### src/rtl/mips_pkg.sv
// mips_pkg: op encodings, FSM states and constants shared by the multiply/divide unit
package mips_pkg;
  localparam int WIDTH_DEF = 32;
  localparam int ITERS = 32;
  typedef enum logic [1:0] {OP_MULT = 2'b00, OP_MULTU = 2'b01, OP_DIV = 2'b10, OP_DIVU = 2'b11} op_e;
  typedef enum logic [1:0] {IDLE, CALC, FIX, DONE} state_e;
endpackage

### src/rtl/mult_div_ctrl.sv
// mult_div_ctrl: sequencing FSM, iteration counter and busy/done/div_by_zero strobes
// MULT_DIV_FAST_MUL_EN: multiplies leave CALC after a single cycle
module mult_div_ctrl
  import mips_pkg::*;
(
  input  logic   clk,
  input  logic   reset,
  input  logic   start_i,
  input  logic   div_zero_i,
`ifdef MULT_DIV_FAST_MUL_EN
  input  logic   mul_i,
`endif
  output state_e state_o,
  output logic   zero_o,
  output logic   busy_o,
  output logic   done_o,
  output logic   div_by_zero_o
);
  state_e state_q, state_d;
  logic [5:0] cnt_q, cnt_d;
  logic zero_q, zero_d, last;
`ifdef MULT_DIV_FAST_MUL_EN
  assign last = mul_i || cnt_q == 6'(ITERS - 1);
`else
  assign last = cnt_q == 6'(ITERS - 1);
`endif
  always_comb begin
    state_d = state_q;
    cnt_d = '0;
    zero_d = zero_q;
    case (state_q)
      IDLE: if (start_i) begin
        state_d = div_zero_i ? FIX : CALC;
        zero_d = div_zero_i;
      end
      CALC: begin
        state_d = last ? FIX : CALC;
        cnt_d = cnt_q + 6'd1;
      end
      FIX: state_d = DONE;
      default: state_d = IDLE;
    endcase
  end
  always_ff @(posedge clk or negedge reset) begin
    if (!reset) begin
      state_q <= IDLE;
      cnt_q <= '0;
      zero_q <= 1'b0;
    end else begin
      state_q <= state_d;
      cnt_q <= cnt_d;
      zero_q <= zero_d;
    end
  end
  assign state_o = state_q;
  assign zero_o = zero_q;
  assign busy_o = state_q == CALC || state_q == FIX;
  assign done_o = state_q == DONE;
  assign div_by_zero_o = done_o && zero_q;
endmodule

### src/rtl/mult_div_unit.sv
// mult_div_unit: MIPS HI/LO multiply/divide unit with MTHI/MTLO moves
// MULT_DIV_FAST_MUL_EN: a single-cycle multiplier replaces the shift-add loop
module mult_div_unit
  import mips_pkg::*;
#(
  parameter int WIDTH = WIDTH_DEF
) (
  input  logic             clk,
  input  logic             reset,
  input  logic             start_i,
  input  logic [1:0]       op_i,
  input  logic [WIDTH-1:0] rs_data_i,
  input  logic [WIDTH-1:0] rt_data_i,
  input  logic             hi_we_i,
  input  logic             lo_we_i,
  input  logic [WIDTH-1:0] move_data_i,
  output logic             busy_o,
  output logic             done_o,
  output logic             div_by_zero_o,
  output logic [WIDTH-1:0] hi_o,
  output logic [WIDTH-1:0] lo_o
);
  localparam int W2 = 2 * WIDTH;
  state_e state;
  logic zero, idle, accept, sgn, is_div, div_zero, sa, sb;
  logic div_q, div_d, neg_q, neg_d, nrem_q, nrem_d;
  logic [WIDTH-1:0] a_q, a_d, b_q, b_d, hi_q, hi_d, lo_q, lo_d, mag_a, mag_b, quo, rem;
  logic [W2-1:0] acc_q, acc_d, dstep, prod, pfix;
  logic [WIDTH:0] rsh, dsub;
  assign idle = state == IDLE;
  assign accept = idle && start_i;
  assign sgn = op_i == OP_MULT || op_i == OP_DIV;
  assign is_div = op_i == OP_DIV || op_i == OP_DIVU;
  assign div_zero = is_div && rt_data_i == '0;
  assign sa = sgn && rs_data_i[WIDTH-1];
  assign sb = sgn && rt_data_i[WIDTH-1];
  assign mag_a = sa ? -rs_data_i : rs_data_i;
  assign mag_b = sb ? -rt_data_i : rt_data_i;
  // acc holds {remainder, quotient} for divide and {high, low/multiplier} for multiply
  assign rsh = {acc_q[W2-1:WIDTH], acc_q[WIDTH-1]};
  assign dsub = rsh - {1'b0, b_q};
  assign dstep = dsub[WIDTH] ? {rsh[WIDTH-1:0], acc_q[WIDTH-2:0], 1'b0}
                             : {dsub[WIDTH-1:0], acc_q[WIDTH-2:0], 1'b1};
`ifdef MULT_DIV_FAST_MUL_EN
  assign prod = W2'(a_q) * W2'(b_q);
`else
  logic [WIDTH:0] msum;
  assign msum = {1'b0, acc_q[W2-1:WIDTH]} + (acc_q[0] ? {1'b0, a_q} : '0);
  assign prod = {msum, acc_q[WIDTH-1:1]};
`endif
  assign pfix = neg_q ? -acc_q : acc_q;
  assign quo = neg_q ? -acc_q[WIDTH-1:0] : acc_q[WIDTH-1:0];
  assign rem = nrem_q ? -acc_q[W2-1:WIDTH] : acc_q[W2-1:WIDTH];
  always_comb begin
    a_d = a_q;
    b_d = b_q;
    div_d = div_q;
    neg_d = neg_q;
    nrem_d = nrem_q;
    acc_d = acc_q;
    hi_d = hi_q;
    lo_d = lo_q;
    if (accept) begin
      a_d = mag_a;
      b_d = mag_b;
      div_d = is_div;
      neg_d = sa ^ sb;
      nrem_d = sa;
      acc_d = div_zero ? {rs_data_i, {WIDTH{1'b1}}} : {{WIDTH{1'b0}}, is_div ? mag_a : mag_b};
    end else if (idle) begin
      hi_d = hi_we_i ? move_data_i : hi_q;
      lo_d = lo_we_i ? move_data_i : lo_q;
    end
    if (state == CALC) acc_d = div_q ? dstep : prod;
    if (state == FIX) begin
      hi_d = zero ? acc_q[W2-1:WIDTH] : div_q ? rem : pfix[W2-1:WIDTH];
      lo_d = zero ? acc_q[WIDTH-1:0] : div_q ? quo : pfix[WIDTH-1:0];
    end
  end
  always_ff @(posedge clk or negedge reset) begin
    if (!reset) begin
      a_q <= '0;
      b_q <= '0;
      div_q <= 1'b0;
      neg_q <= 1'b0;
      nrem_q <= 1'b0;
      acc_q <= '0;
      hi_q <= '0;
      lo_q <= '0;
    end else begin
      a_q <= a_d;
      b_q <= b_d;
      div_q <= div_d;
      neg_q <= neg_d;
      nrem_q <= nrem_d;
      acc_q <= acc_d;
      hi_q <= hi_d;
      lo_q <= lo_d;
    end
  end
  assign hi_o = hi_q;
  assign lo_o = lo_q;
  mult_div_ctrl u_ctrl (
    .clk          (clk),
    .reset        (reset),
    .start_i      (start_i),
    .div_zero_i   (div_zero),
`ifdef MULT_DIV_FAST_MUL_EN
    .mul_i        (!div_q),
`endif
    .state_o      (state),
    .zero_o       (zero),
    .busy_o       (busy_o),
    .done_o       (done_o),
    .div_by_zero_o(div_by_zero_o)
  );
endmodule
### config.mk
export PLATFORM = asap7
export DESIGN_NAME = mult_div_unit
export DESIGN_NICKNAME = d
export VERILOG_FILES = /design/src/rtl/mips_pkg.sv /design/src/rtl/mult_div_ctrl.sv /design/src/rtl/mult_div_unit.sv
export SDC_FILE = /design/constraint.sdc
export NUM_CORES = 1
export LEC_CHECK = 0
export BUFFER_PORTS_ARGS = -buffer_cell BUFx2_ASAP7_75t_R
export CORE_AREA = 0.8 0.8 22.4 22.6
export CORNER = BC
export CTS_CLUSTER_SIZE = 10
export DETAILED_ROUTE_END_ITERATION = 6
export DIE_AREA = 0 0 23.2 23.4
export GPL_TIMING_DRIVEN = 1
export PLACE_DENSITY = 0.95
export SYNTH_ARGS = -nofsm -noshare
export SYNTH_HDL_FRONTEND = slang
export SYNTH_SLANG_ARGS = --single-unit
### constraint.sdc
# times in ps, capacitances in fF
create_clock -name clk -period 850 [get_ports clk]
set_input_delay 85 -clock clk [delete_from_list [all_inputs] [get_ports clk]]
set_output_delay 85 -clock clk [all_outputs]
set_load 1 [all_outputs]
---- Word-level counts from Yosys, hierarchy flattened ----
Index checks and enable logic that the tools add are counted.
cells by class
  bitwise operators ....................... 1
  muxes and demuxes ....................... 29
  reduce and logical (&&, ||, !) cells .... 18
  $add $sub $neg .......................... 8
  eq/ne operators ......................... 8
operators with widths
  kind                                                    count
  2-to-1 mux 32 bit                                       18
  2-to-1 mux 64 bit                                       6
  negator 32 bit                                          4
  negator 64 bit                                          1
  adder 32 x 32 -> 33 bit                                 1
  subtractor 33 x 32 -> 33 bit                            1
  zero test 32 bit                                        1
  equality test 2 bit (second input constant)             4
  nonzero test 2 bit                                      4
  adder 6 x 1 -> 6 bit (second input constant)            1
  equality test 6 x 5 -> 1 bit (second input constant)    1
  2-to-1 mux 2 bit                                        3
  2-to-1 mux 6 bit                                        1
  one-hot mux 2 bit (3 select lines)                      1
  AND reduction 3 bit                                     2
  logical AND 1 bit                                       5
  zero test 2 bit                                         2
  logical OR 1 bit                                        3
  equality test 2 x 1 -> 1 bit (second input constant)    1
  inequality test 2 x 1 -> 1 bit (second input constant)  1
  inequality test 2 bit (second input constant)           1
  AND reduction 2 bit                                     1
  XOR 1 bit                                               1
storage, ports and cells
  register bits after elaboration ......... 204
  bits of input ports ..................... 103
  output and inout port bits .............. 67
  word-level logic and storage cells ...... 75

---- Depth between registers and ports, before layout ----
Gate-level depths: netlist of the first run.
  depth after elaboration ................. 8
  depth in mapped cells ................... 19
  gate-level depth less buffers ........... 13

---- Cells and area by module ----
A second synthesis of the first run with hierarchy kept.
unflattened totals
  cell total of the unflattened synthesis .. 2379
  area total of the unflattened synthesis .. 298.977 µm²
by module, submodules not included
  module         seq. area each (µm²)  instances  area each (µm²)  cells an instance
  mult_div_unit  73.921                1          292.402          2334
  mult_div_ctrl  3.412                 1          6.576            45

---- Least setup slack after synthesis of the first run ----
No wires, ideal clock.
  kind .................................... reg2reg
  from .................................... register acc_q[0]
  to ...................................... register acc_q[57]
  path buffers ............................ 6
  cell stages (with the launch flop) ...... 20
  setup time .............................. 14.7 ps
  data required time ...................... 835.3 ps
  setup slack ............................. 384.8 ps
  arrival ................................. 450.5 ps
  period minus slack after synthesis ...... 465.2 ps
  cell sequence ........................... DFFASRHQNx1 > BUFx2 > BUFx2 > BUFx2 > BUFx2 > BUFx2 > BUFx2 > OR3x1 > FAx1 > INVx1 > AO21x1 > AO221x1 > AND2x2 > OAI21x1 > AO32x1 > AOI22x1 > OA22x2 > OA21x2 > XNOR2x2 > AO211x2
between the ends
  word-level cells in the longest chain between the ends .. 4
ends and longest elaborated chain
  element                         line                 RTL
  from (decl)                     mult_div_unit.sv:28  logic [W2-1:0] acc_q, acc_d, dstep, prod, pfix;
  from (signal assigned)          mult_div_unit.sv:87  acc_q <= '0;
  from (signal assigned)          mult_div_unit.sv:96  acc_q <= acc_d;
  2-to-1 mux 32 bit               mult_div_unit.sv:48  assign msum = {1'b0, acc_q[W2-1:WIDTH]} + (acc_q[0] ? {1'b0, a_q} : '0);
  adder 32 x 32 -> 33 bit         mult_div_unit.sv:48
  2-to-1 mux 64 bit (2 in a row)  mult_div_unit.sv:74  if (state == CALC) acc_d = div_q ? dstep : prod;
No other way between the ends.
A chain may end at the register's enable or synchronous reset.

---- Worst setup path after layout of the first run ----
  from .................................... register acc_q[41]
  to ...................................... register acc_q[40]
between the ends
  word-level cells in the longest chain between the ends .. 4
  elaborated cells on any way between the ends .. 5
  classes of those cells .................. add/sub: 2; mux: 3
ends and longest elaborated chain
  element                           line                 RTL
  subtractor 33 x 32 -> 33 bit      mult_div_unit.sv:41  assign dsub = rsh - {1'b0, b_q};
  2-to-1 mux 64 bit                 mult_div_unit.sv:42  assign dstep = dsub[WIDTH] ? {rsh[WIDTH-1:0], acc_q[WIDTH-2:0], 1'b0}
  2-to-1 mux 64 bit * (2 in a row)  mult_div_unit.sv:74
Mark *: on every way between the ends. The rest lies on a longest branch, timed or not.

==> results.md, run 1 <==
* Footprint of the multi-input gates at about 200 um2
* Die area at between 500 and 600 um2
* Placement Rows at 80
* Hold endpoint: acc_q[43]$_DFFE_PN0P_
* Total GRT Usage at 0.177
* Cells after DPL at ~2700
* Distinct cells, synth at 46
* Port bufs at 169
* Proportion of layout cells with a drive suffix above 1 at 0.400
* DRC viols at 0
* Crit end category: flop
* Fin crit share at 0.536
* Seq cells post-synth at just over 200
* DRT Pass-1 Iters at 4
* FF-to-FF Start: acc_q[41]$_DFFE_PN0P_
* Min-Delay Path Class: in -> reg
* Core Region at between 400 and 500 um2
* Top cells by area, synth: DFFASRHQNx1 (26%), XNOR2x2 (12%), AO21x1 (6.9%)
* Mapped Area at around 300 um2
* Hold Path Origin: rs_data_i[11]
* Clk slew on worst S/H paths at between 9 and 10 ps
* R2R cell count at 11
* Detailed Place HPWL at 6270 um
* Post-DRT Antenna Nets at 0
* Crit Reg-Reg Endpoint: acc_q[40]$_DFFE_PN0P_
* Overflow after GRT at 0
* WL M2 at 2240 um
* Via count at ~25000
* Largest net degree at the start of global routing at 122
* DR WL M3 at approximately 4000 um
* M4 wire length at 1620 um
* ANT cells at 0
* Area leader, netlist: DFFASRHQNx1
* Initial core utilization at 0.640
* Slew Limit Fails at 0
* Worst endpoint required time at between 900 and 1000 ps
* WL per Instance at 3.05 um
* Boundary Pins at between 150 and 200
* Die X at ~23 um
* Post-cts repair resize count at 0
* Crit-path max FO at 39
* Placed Area at just over 300 um2
* CP startpoint kind: flop
* Share of the synthesized area in the top cell type at 0.259
* Syn-to-layout area delta at 6.88%
* Via/cell ratio at 9.18
* CTS buffer count at 24
* CTS Hold Buffers Added at 0
* First-pass GRT wire length at between 10000 and 15000 um
* Placer Congestion at roughly 0.69
* Asr flop ratio synth at 1.00
* Hold Violations, Final at 0
* Min cycle time layout at approximately 460 ps
* CP Class: reg -> reg
* CTS H-tree depth at 1
* Leak at between 150 and 200 nW
* Run status: complete, no violations
* Non-filler cells, final at around 2700
* FF-to-FF setup slack at 394 ps
* Setup TNS at 0 ps
* Peak Freq at about 2200 MHz
* Yosys warning count at 1
* Post-route design area at roughly 320 um2
* Worst skew pair latency at 74 ps
* Fillcell total at ~2000
* Commonest non-fill, non-tap cell in the layout: AO21x1
* Syn avg cell area at around 0.13 um2
* Hold depth at 2
* Cell count after synthesis at roughly 2400
* Most frequent cells in the layout: AO21x1 (236), XNOR2x2 (223), DFFASRHQNx1 (204), TIEHIx1 (204), BUFx2 (168)
* Worst VDD drop at between 0.007 and 0.008 V
* Sequential-to-total area share from yosys stat at 0.259
* Vias in the first global route at around 21000
* Nets at 2680
* Register area at approximately 77 um2
* Final setup fails at 0
* Clock sinks at slightly above 200
* Final setup skew at just over 8 ps
* Max-cap viol count at 0
* Critical Path AT at 521 ps
* Bufs on Longest Clock Path at 3
* PwrDens at about 14000 nW/um2
* Die Height at roughly 23 um
* Rel. slew slack at 0.235
* Routed WL at around 8300 um
* Violation count after the first detailed-routing iteration at around 960
* Measured slew at the worst slew-check pin at between 200 and 250 ps
* Root Buffer: BUFx8
* Postcts setup bufs at 0
* CTS tree: done
* Top_reg_cell synth: DFFASRHQNx1
* Unrepaired setup endpoints after global routing: no
## flip-flops by register name, indices dropped and copies added (netlist names), 2 cells and up
signal and cells:
acc_q 64, u_ctrl.state_o 2, lo_o 32, a_q 32, b_q 32, hi_o 32
u_ctrl.cnt_q 6
## synth_stat cells, types with 5 or more instances
cell type	n
AO21x1	236
XNOR2x2	223
DFFASRHQNx1	204
BUFx2	187
OA21x2	162
INVx1	161
AND2x2	159
NAND2x1	139
NOR2x1	99
OR2x2	90
OR3x1	82
AOI21x1	79
OA211x2	76
AND3x1	66
AO221x1	64
AO32x1	43
XOR2x2	43
MAJx2	41
OAI21x1	40
AND4x1	31
OR4x1	28
OR5x1	17
AND5x1	14
AO22x1	11
AO211x2	9
NOR3x1	7
NAND3x1	6
AOI211x1	5
AOI22x1	5
BUFx3	5
OA22x2	5
## worst max-delay path: stages (launching register included)
cell and delay (ps):
DFFASRHQNx1 79, INVx1 46, AO22x1 32, AO32x1 25, AO221x1 24, AOI21x1 24
OR3x1 20, AO211x2 64, AND3x1 36, XNOR2x2 25, AO22x1 18, AO221x1 22
## report_power, final
group / internal [mW] / switching (mW)
Sequential: 0.640 / 0.361
Combinational: 1.71 / 1.39
Clock: 0.246 / 0.161
Total: 2.59 / 1.91
## worst max-delay path by stage
| stage | from | to | cells after the start |
|---|---|---|---|
| 5_1_grt | u_ctrl.state_o[1]$_DFFE_PN0P_ | busy_o | 4 |
| 4_1_cts | u_ctrl.state_o[1]$_DFFE_PN0P_ | busy_o | 4 |
| 6_report | acc_q[41]$_DFFE_PN0P_ | acc_q[40]$_DFFE_PN0P_ | 11 |
| 3_5_place_dp | rt_data_i[3] | acc_q[15]$_DFFE_PN0P_ | 12 |
| 2_1_floorplan | acc_q[0]$_DFFE_PN0P_ | acc_q[57]$_DFFE_PN0P_ | 19 |
| 3_3_place_gp | rt_data_i[3] | acc_q[18]$_DFFE_PN0P_ | 12 |
## cells by family (layout without fill, tap and decap cells)
| group | after synthesis | after routing | synth area share |
|---|---|---|---|
| simple gates | 743 | 743 | 0.229 |
| xor+xnor | 268 | 268 | 0.144 |
| other cells | 1 | 204 | 0.000147 |
| compound gates | 747 | 747 | 0.276 |
| fa+ha+maj | 43 | 43 | 0.0194 |
| buf+inv | 354 | 366 | 0.0712 |
| flops | 204 | 204 | 0.259 |
## through the flow
step	setup WS (ps)	hold WS (ps)	total power, mW	util
3_3_place_gp	364	39.1	3.96	0.668
4_1_cts	392	25.5	4.42	0.685
6_report	394	30.0	4.50	0.685
2_1_floorplan	385	38.0	3.67	-
5_1_grt	369	27.4	4.59	0.685
3_5_place_dp	359	39.5	4.01	0.668
## metal layers
layer,vias to the layer above,part of all wire,track usage
M1,8458,-,-
M2,13100,0.27,0.393
M3,3144,0.48,0.358
M4,411,0.19,0.0599
M5,22,0.054,0.0562
M6,8,0.0014,0.000115
M7,-,0.0042,0.00622
## final cells by class
class	instances	area share
multi-input cells	1801	0.626
tie cells	204	0.0280
flip-flops and latches	204	0.243
repair buffers	179	0.0419
well taps	160	0.0146
inverters	161	0.0221
clock buffers	24	0.0228
clock inverters	2	0.00151
Note: power is estimated with default switching activity, not from simulation.
==> inputs of run 2 (changes only) <==
Settings changed: CORE_AREA 0.8 0.8 22.4 22.6 to 0.8 0.8 24 24.2, DIE_AREA 0 0 23.2 23.4 to 0 0 24.8 25, PLACE_DENSITY 0.95 to 0.89.
Clock period 850 ps to 410 ps, I/O delays scaled along.
==> run 2 against run 1 <==
Via count is 0.92% higher; worst hold slack worse by 32 ps; final cell count is 4.3% higher; highest routed layer is now M6; worst setup slack worse by 380 ps; the run now ends with hold timing unresolved; flip-flop and latch count stayed put; register-to-register slack worse by 380 ps.
==> results.md, run 2 (synthesis results as in run 1) <==
* Crit-path max FO at 72
* First-pass GRT wire length at 12500 um
* FF-to-FF setup slack at approximately 14 ps
* DRC viols at 0
* Total GRT Usage at 0.161
* Largest Register: acc_q
* Worst endpoint required time at roughly 460 ps
* Core Region at ~540 um2
* CTS Hold Buffers Added at between 40 and 50
* Via/cell ratio at slightly below 9
* Min-Delay Path Class: in -> async
* Share of power burned in registers at 0.197
* Detailed Place HPWL at 6600 um
* Commonest non-fill, non-tap cell in the layout: AO21x1
* Unrepaired setup endpoints after global routing: no
* Bufs on Longest Clock Path at 3
* Switching Fraction at 0.421
* Setup TNS at 0 ps
* Crit end category: flop
* Proportion of layout cells with a drive suffix above 1 at 0.423
* CTS H-tree depth at 1
* CTS buffer count at 24
* WL M2 at roughly 2400 um
* Overflow after GRT at 0
* Slew Limit Fails at 0
* Post-DRT Antenna Nets at 0
* Max-cap viol count at 0
* FF-to-FF Start: acc_q[0]$_DFFE_PN0P_
* Fin crit share at 0.965
* Max FFs per register at 64
* Hold Violations, Final at 3
* Most frequent cells in the layout: AO21x1 (236), XNOR2x2 (223), BUFx2 (210), DFFASRHQNx1 (204), TIEHIx1 (204)
* Min cycle time layout at 396 ps
* DRT Pass-1 Iters at 6
* Port bufs at around 170
* Hold Slack at -2.41 ps
* Violated checks: hold timing
* Via count at 25300
* Critical Path AT at approximately 450 ps
* CTS tree: done
* Root Buffer: BUFx8
* Syn-to-layout area delta at 9.99%
* Rel. slew slack at 0.376
* Placement Rows at 86
* Top sig layer: M6
* DR WL M3 at between 4000 and 5000 um
* Vias in the first global route at around 22000
* Clk slew on worst S/H paths at around 8.6 ps
* Pint at between 5 and 6 mW
* Final setup fails at 0
* Boundary Pins at 170
* Crit path capture: acc_q[62]$_DFFE_PN0P_
* Worst VDD drop at ~0.0074 V
* Die area at 620 um2
* Clk pwr share at 0.090
* Clock sinks at 204
* Sw power at between 3 and 4 mW
* Final setup skew at 10.9 ps
* R2R cell count at 13
* PwrDens at between 20000 and 30000 nW/um2
* CP Class: reg -> reg
* ANT cells at 0
* Initial core utilization at 0.554
* Die X at 24.8 um
* Run status: finished, violations left
* M4 wire length at 1610 um
* Crit Reg-Reg Endpoint: acc_q[62]$_DFFE_PN0P_
* Routed WL at between 8000 and 9000 um
* Die Height at between 20 and 30 um
* Worst skew pair latency at between 70 and 80 ps
* Critical Path Start: acc_q[0]$_DFFE_PN0P_
* Postcts setup bufs at 0
* Leak at around 200 nW
* CP startpoint kind: flop
* Largest net degree at the start of global routing at between 80 and 90
* Nets at between 2000 and 3000
* Violation count after the first detailed-routing iteration at approximately 950
* Peak Freq at between 2000 and 3000 MHz
* Post-cts repair resize count at 0
* WL per Instance at approximately 3 um
* Gate power share at 0.713
* Measured slew at the worst slew-check pin at 200 ps
* Placer Congestion at 0.658
[run 2: cell type report]
class                   instances  area (um2)
clock buffers                  25        7.58
clock inverters                 1       0.102
fillers                      2556         210
inverters                     161        7.04
multi-input cells            1801         200
flip-flops and latches        204        77.3
well taps                     172        5.02
tie cells                     204        8.92
repair buffers                284        22.3
[run 2: power by group through the flow]
| stage | clock (mW) | combinational [mW] | sequential, mW |
|---|---|---|---|
| 5_1_grt | 0.871 | 6.90 | 1.88 |
| 2_1_floorplan | 0 | 6.01 | 1.61 |
| 6_report | 0.849 | 6.74 | 1.86 |
| 3_5_place_dp | 0 | 6.59 | 1.86 |
| 4_1_cts | 0.843 | 6.63 | 1.84 |
| 3_3_place_gp | 0 | 6.51 | 1.84 |
[run 2: worst min path at each step]
| stage | startpoint | cells after the start | endpoint |
|---|---|---|---|
| finish | reset | 1 | b_q[12]$_DFFE_PN0P_ |
| floorplan | reset | 0 | a_q[0]$_DFFE_PN0P_ |
| detailed placement | lo_o[19]$_DFFE_PN0P_ | 1 | lo_o[19]$_DFFE_PN0P_ |
| global placement | lo_o[2]$_DFFE_PN0P_ | 1 | lo_o[2]$_DFFE_PN0P_ |
| global route | rs_data_i[10] | 3 | acc_q[42]$_DFFE_PN0P_ |
| CTS | rs_data_i[7] | 3 | acc_q[39]$_DFFE_PN0P_ |
[run 2: through the flow]
step	setup slack (ps)	area [um2]	std cells	util	power, mW
after floorplan	0.0355	307	2563	-	7.62
after CTS	32.7	328	2852	0.610	9.32
after detailed placement	16.9	317	2784	0.590	8.45
after global placement	23.4	317	2784	0.590	8.35
final	14.2	328	2852	0.610	9.45
after global routing	18.5	328	2852	0.610	9.65
[run 2: critical path, stage by stage, from the launching register on]
cell,delay (ps)
DFFASRHQNx1,41
BUFx6f,22
BUFx6f,31
AOI21x1,25
OR3x1,17
AND3x1,25
AO211x2,22
OA21x2,20
OA21x2,22
OR5x1,18
AND4x1,22
XOR2x2,25
AO32x1,19
AO211x2,19
[run 2: metal layers]
layer,vias up,GRT usage
M7,-,0
M6,0,0
M5,5,0.0403
M4,319,0.0530
M3,2729,0.334
M2,13600,0.359
M1,8668,-
==> inputs of run 3 (changes only) <==
Settings changed: CORE_AREA 0.8 0.8 24 24.2 to 0.8 0.8 28.2 28.4, DIE_AREA 0 0 24.8 25 to 0 0 29 29.2, PLACE_DENSITY 0.89 to 0.71.
==> run 3 against run 2 <==
The run now ends clean; die area grew 37%; clock skew shrank 4.6 ps; sequential share of layout area shrank 0.25 points; clock-buffer cell count is the same; cell area grew 1.1%; utilization shrank 17 points; final cell count grew 3.2%; largest power group unchanged; first-iteration DRC count shrank 26%; non-clock buffer count grew 7; worst hold slack gained 5.3 ps; via count shrank 0.68%; clock power is essentially flat.
==> results.md, run 3 (synthesis results as in run 1) <==
* Hold Violations, Final at 0
* Crit Reg-Reg Endpoint: acc_q[62]$_DFFE_PN0P_
* Total GRT Usage at 0.124
* Routed WL at approximately 9000 um
* Run status: complete, no violations
* CTS tree: done
* Die Height at 29.2 um
* Placed Area at ~320 um2
* CTS H-tree depth at 1
* Clock sinks at 204
* Final setup fails at 0
* Measured slew at the worst slew-check pin at roughly 190 ps
* Final setup skew at ~6.3 ps
* Pre-CTS WS at ~24 ps
* Min cycle time layout at roughly 380 ps
* Max-cap viol count at 0
* PwrDens at about 29000 nW/um2
* Fillcell total at between 3000 and 4000
* Rel. slew slack at 0.404
* FF-to-FF Start: acc_q[0]$_DFFE_PN0P_
* Tot Pwr at 9.51 mW
* Max FFs per register at 64
* First-pass GRT wire length at around 13000 um
* Postcts setup bufs at 0
* Slew Limit Fails at 0
* Overflow after GRT at 0
* Fin crit share at 0.922
* Largest Register: acc_q
* R2R cell count at 12
* Placement Rows at slightly above 100
* Port bufs at between 150 and 200
* WL per Instance at approximately 3 um
* CP cell instances: BUFx6f -> BUFx6f -> OR5x1 -> OA211x2 -> AO211x2 -> OA21x2 -> OA21x2 -> OR5x1 -> AND4x1 -> XOR2x2 -> AO32x1 -> AO211x2
* Die X at between 20 and 30 um
* Crit end category: flop
* Worst skew pair latency at 72 ps
* DRC viols at 0
* Boundary Pins at between 150 and 200
* Switching Fraction at 0.421
* Sw power at between 3 and 4 mW
* Proportion of layout cells with a drive suffix above 1 at 0.425
* Gate power share at 0.710
* Most frequent cells in the layout: AO21x1 (236), XNOR2x2 (223), DFFASRHQNx1 (204), TIEHIx1 (204), BUFx2 (200)
* Post-DRT Antenna Nets at 0
* CP Class: reg -> reg
* Fin util at 0.440
* Peak Freq at around 2600 MHz
* Detailed Place HPWL at between 7000 and 8000 um
* Slowest-stage cell, CP: DFFASRHQNx1
* FF-to-FF setup slack at around 32 ps
* Commonest non-fill, non-tap cell in the layout: AO21x1
* Critical Path Start: acc_q[0]$_DFFE_PN0P_
* Root Buffer: BUFx8
* Setup TNS at 0 ps
* Largest net degree at the start of global routing at 72
* Post-cts repair resize count at 0
* DRT Pass-1 Iters at 6
* CTS Hold Buffers Added at 30
* Die area at between 800 and 900 um2
* Placer Congestion at roughly 0.63
* Leak at around 200 nW
* Clk pwr share at 0.089
* ANT cells at 0
* Vias in the first global route at 21100
* CP max stage delay at approximately 65 ps
* Initial core utilization at 0.395
* Crit path capture: acc_q[62]$_DFFE_PN0P_
* Worst VDD drop at around 0.01 V
* Clk slew on worst S/H paths at approximately 9.4 ps
* Nets at approximately 2800
* Post-route design area at ~330 um2
* Unrepaired setup endpoints after global routing: no
* Core Region at between 700 and 800 um2
* Bufs on Longest Clock Path at 3
* Syn-to-layout area delta at 11.2%
* Via/cell ratio at 8.55
* Pint at about 5.5 mW
* Critical Path AT at around 430 ps
* Min-Delay Path Class: in -> reg
* Violation count after the first detailed-routing iteration at 705
* CP startpoint kind: flop
* CTS buffer count at 24
* Share of power burned in registers at 0.200
* Final WS setup at approximately 32 ps
* Worst endpoint required time at about 460 ps
* Via count at about 25000
* Crit-path max FO at 12
## run 3: changes by cell type in the layout (fill, tap and decap cells not counted)
cell    change
BUFx2      -10
BUFx3      +11
BUFx6f      +6
## run 3: through the flow
| stage | instances | hold slack [ps] |
|---|---|---|
| 2_1_floorplan | 2563 | 24.1 |
| 3_3_place_gp | 2885 | 39.3 |
| 3_5_place_dp | 2885 | 39.5 |
| 4_1_cts | 2941 | 0.0573 |
| 5_1_grt | 2943 | 0.545 |
| 6_report | 2943 | 2.93 |
## run 3: worst min path at each step
stage / startpoint / endpoint / slack [ps] / cells past startpoint
2_1_floorplan: reset / a_q[0]$_DFFE_PN0P_ / 24 / 0
3_3_place_gp: lo_o[18]$_DFFE_PN0P_ / lo_o[18]$_DFFE_PN0P_ / 39 / 1
3_5_place_dp: lo_o[13]$_DFFE_PN0P_ / lo_o[13]$_DFFE_PN0P_ / 40 / 1
4_1_cts: rs_data_i[7] / acc_q[39]$_DFFE_PN0P_ / 0.06 / 3
5_1_grt: rs_data_i[16] / acc_q[48]$_DFFE_PN0P_ / 0.5 / 3
6_report: move_data_i[31] / hi_o[31]$_DFFE_PN0P_ / 3 / 4
## run 3: worst max-delay path, delay by kind of cell (launching register included)
kind                      cells  cell delay, ps
AOI/OAI and AO/OA             6             130
xor gates and xnor gates      1              25
buffers and inverters         2              47
DFF                           1              65
and+or+nand+nor               3              84
## run 3: routing by layer
metal | wire length [um] | global-route usage | vias to the layer above
M3 | 4330 | 0.247 | 2321
M6 | 0 | 0 | 0
M5 | 297 | 0.0252 | 2
M4 | 1410 | 0.0381 | 202
M2 | 3060 | 0.293 | 14000
M1 | - | - | 8682
M7 | 0 | 0 | -
## run 3: final cells by class
class,count,area [um2],area share
tap,256,7.46,0.0225
timing repair buffer,291,23.4,0.0707
tie,204,8.92,0.0269
multi-input combinational,1801,200,0.602
inverter,161,7.04,0.0212
clock inverter,1,0.102,0.000308
sequential,204,77.3,0.233
clock buffer,25,7.58,0.0229
## run 3: power groups by stage
stage	clock network (mW)	registers, mW	logic, mW
finish	0.851	1.90	6.75
global route	0.880	1.92	6.93
CTS	0.852	1.89	6.67
detailed placement	0	1.90	6.65
global placement	0	1.89	6.59
floorplan	0	1.61	6.01
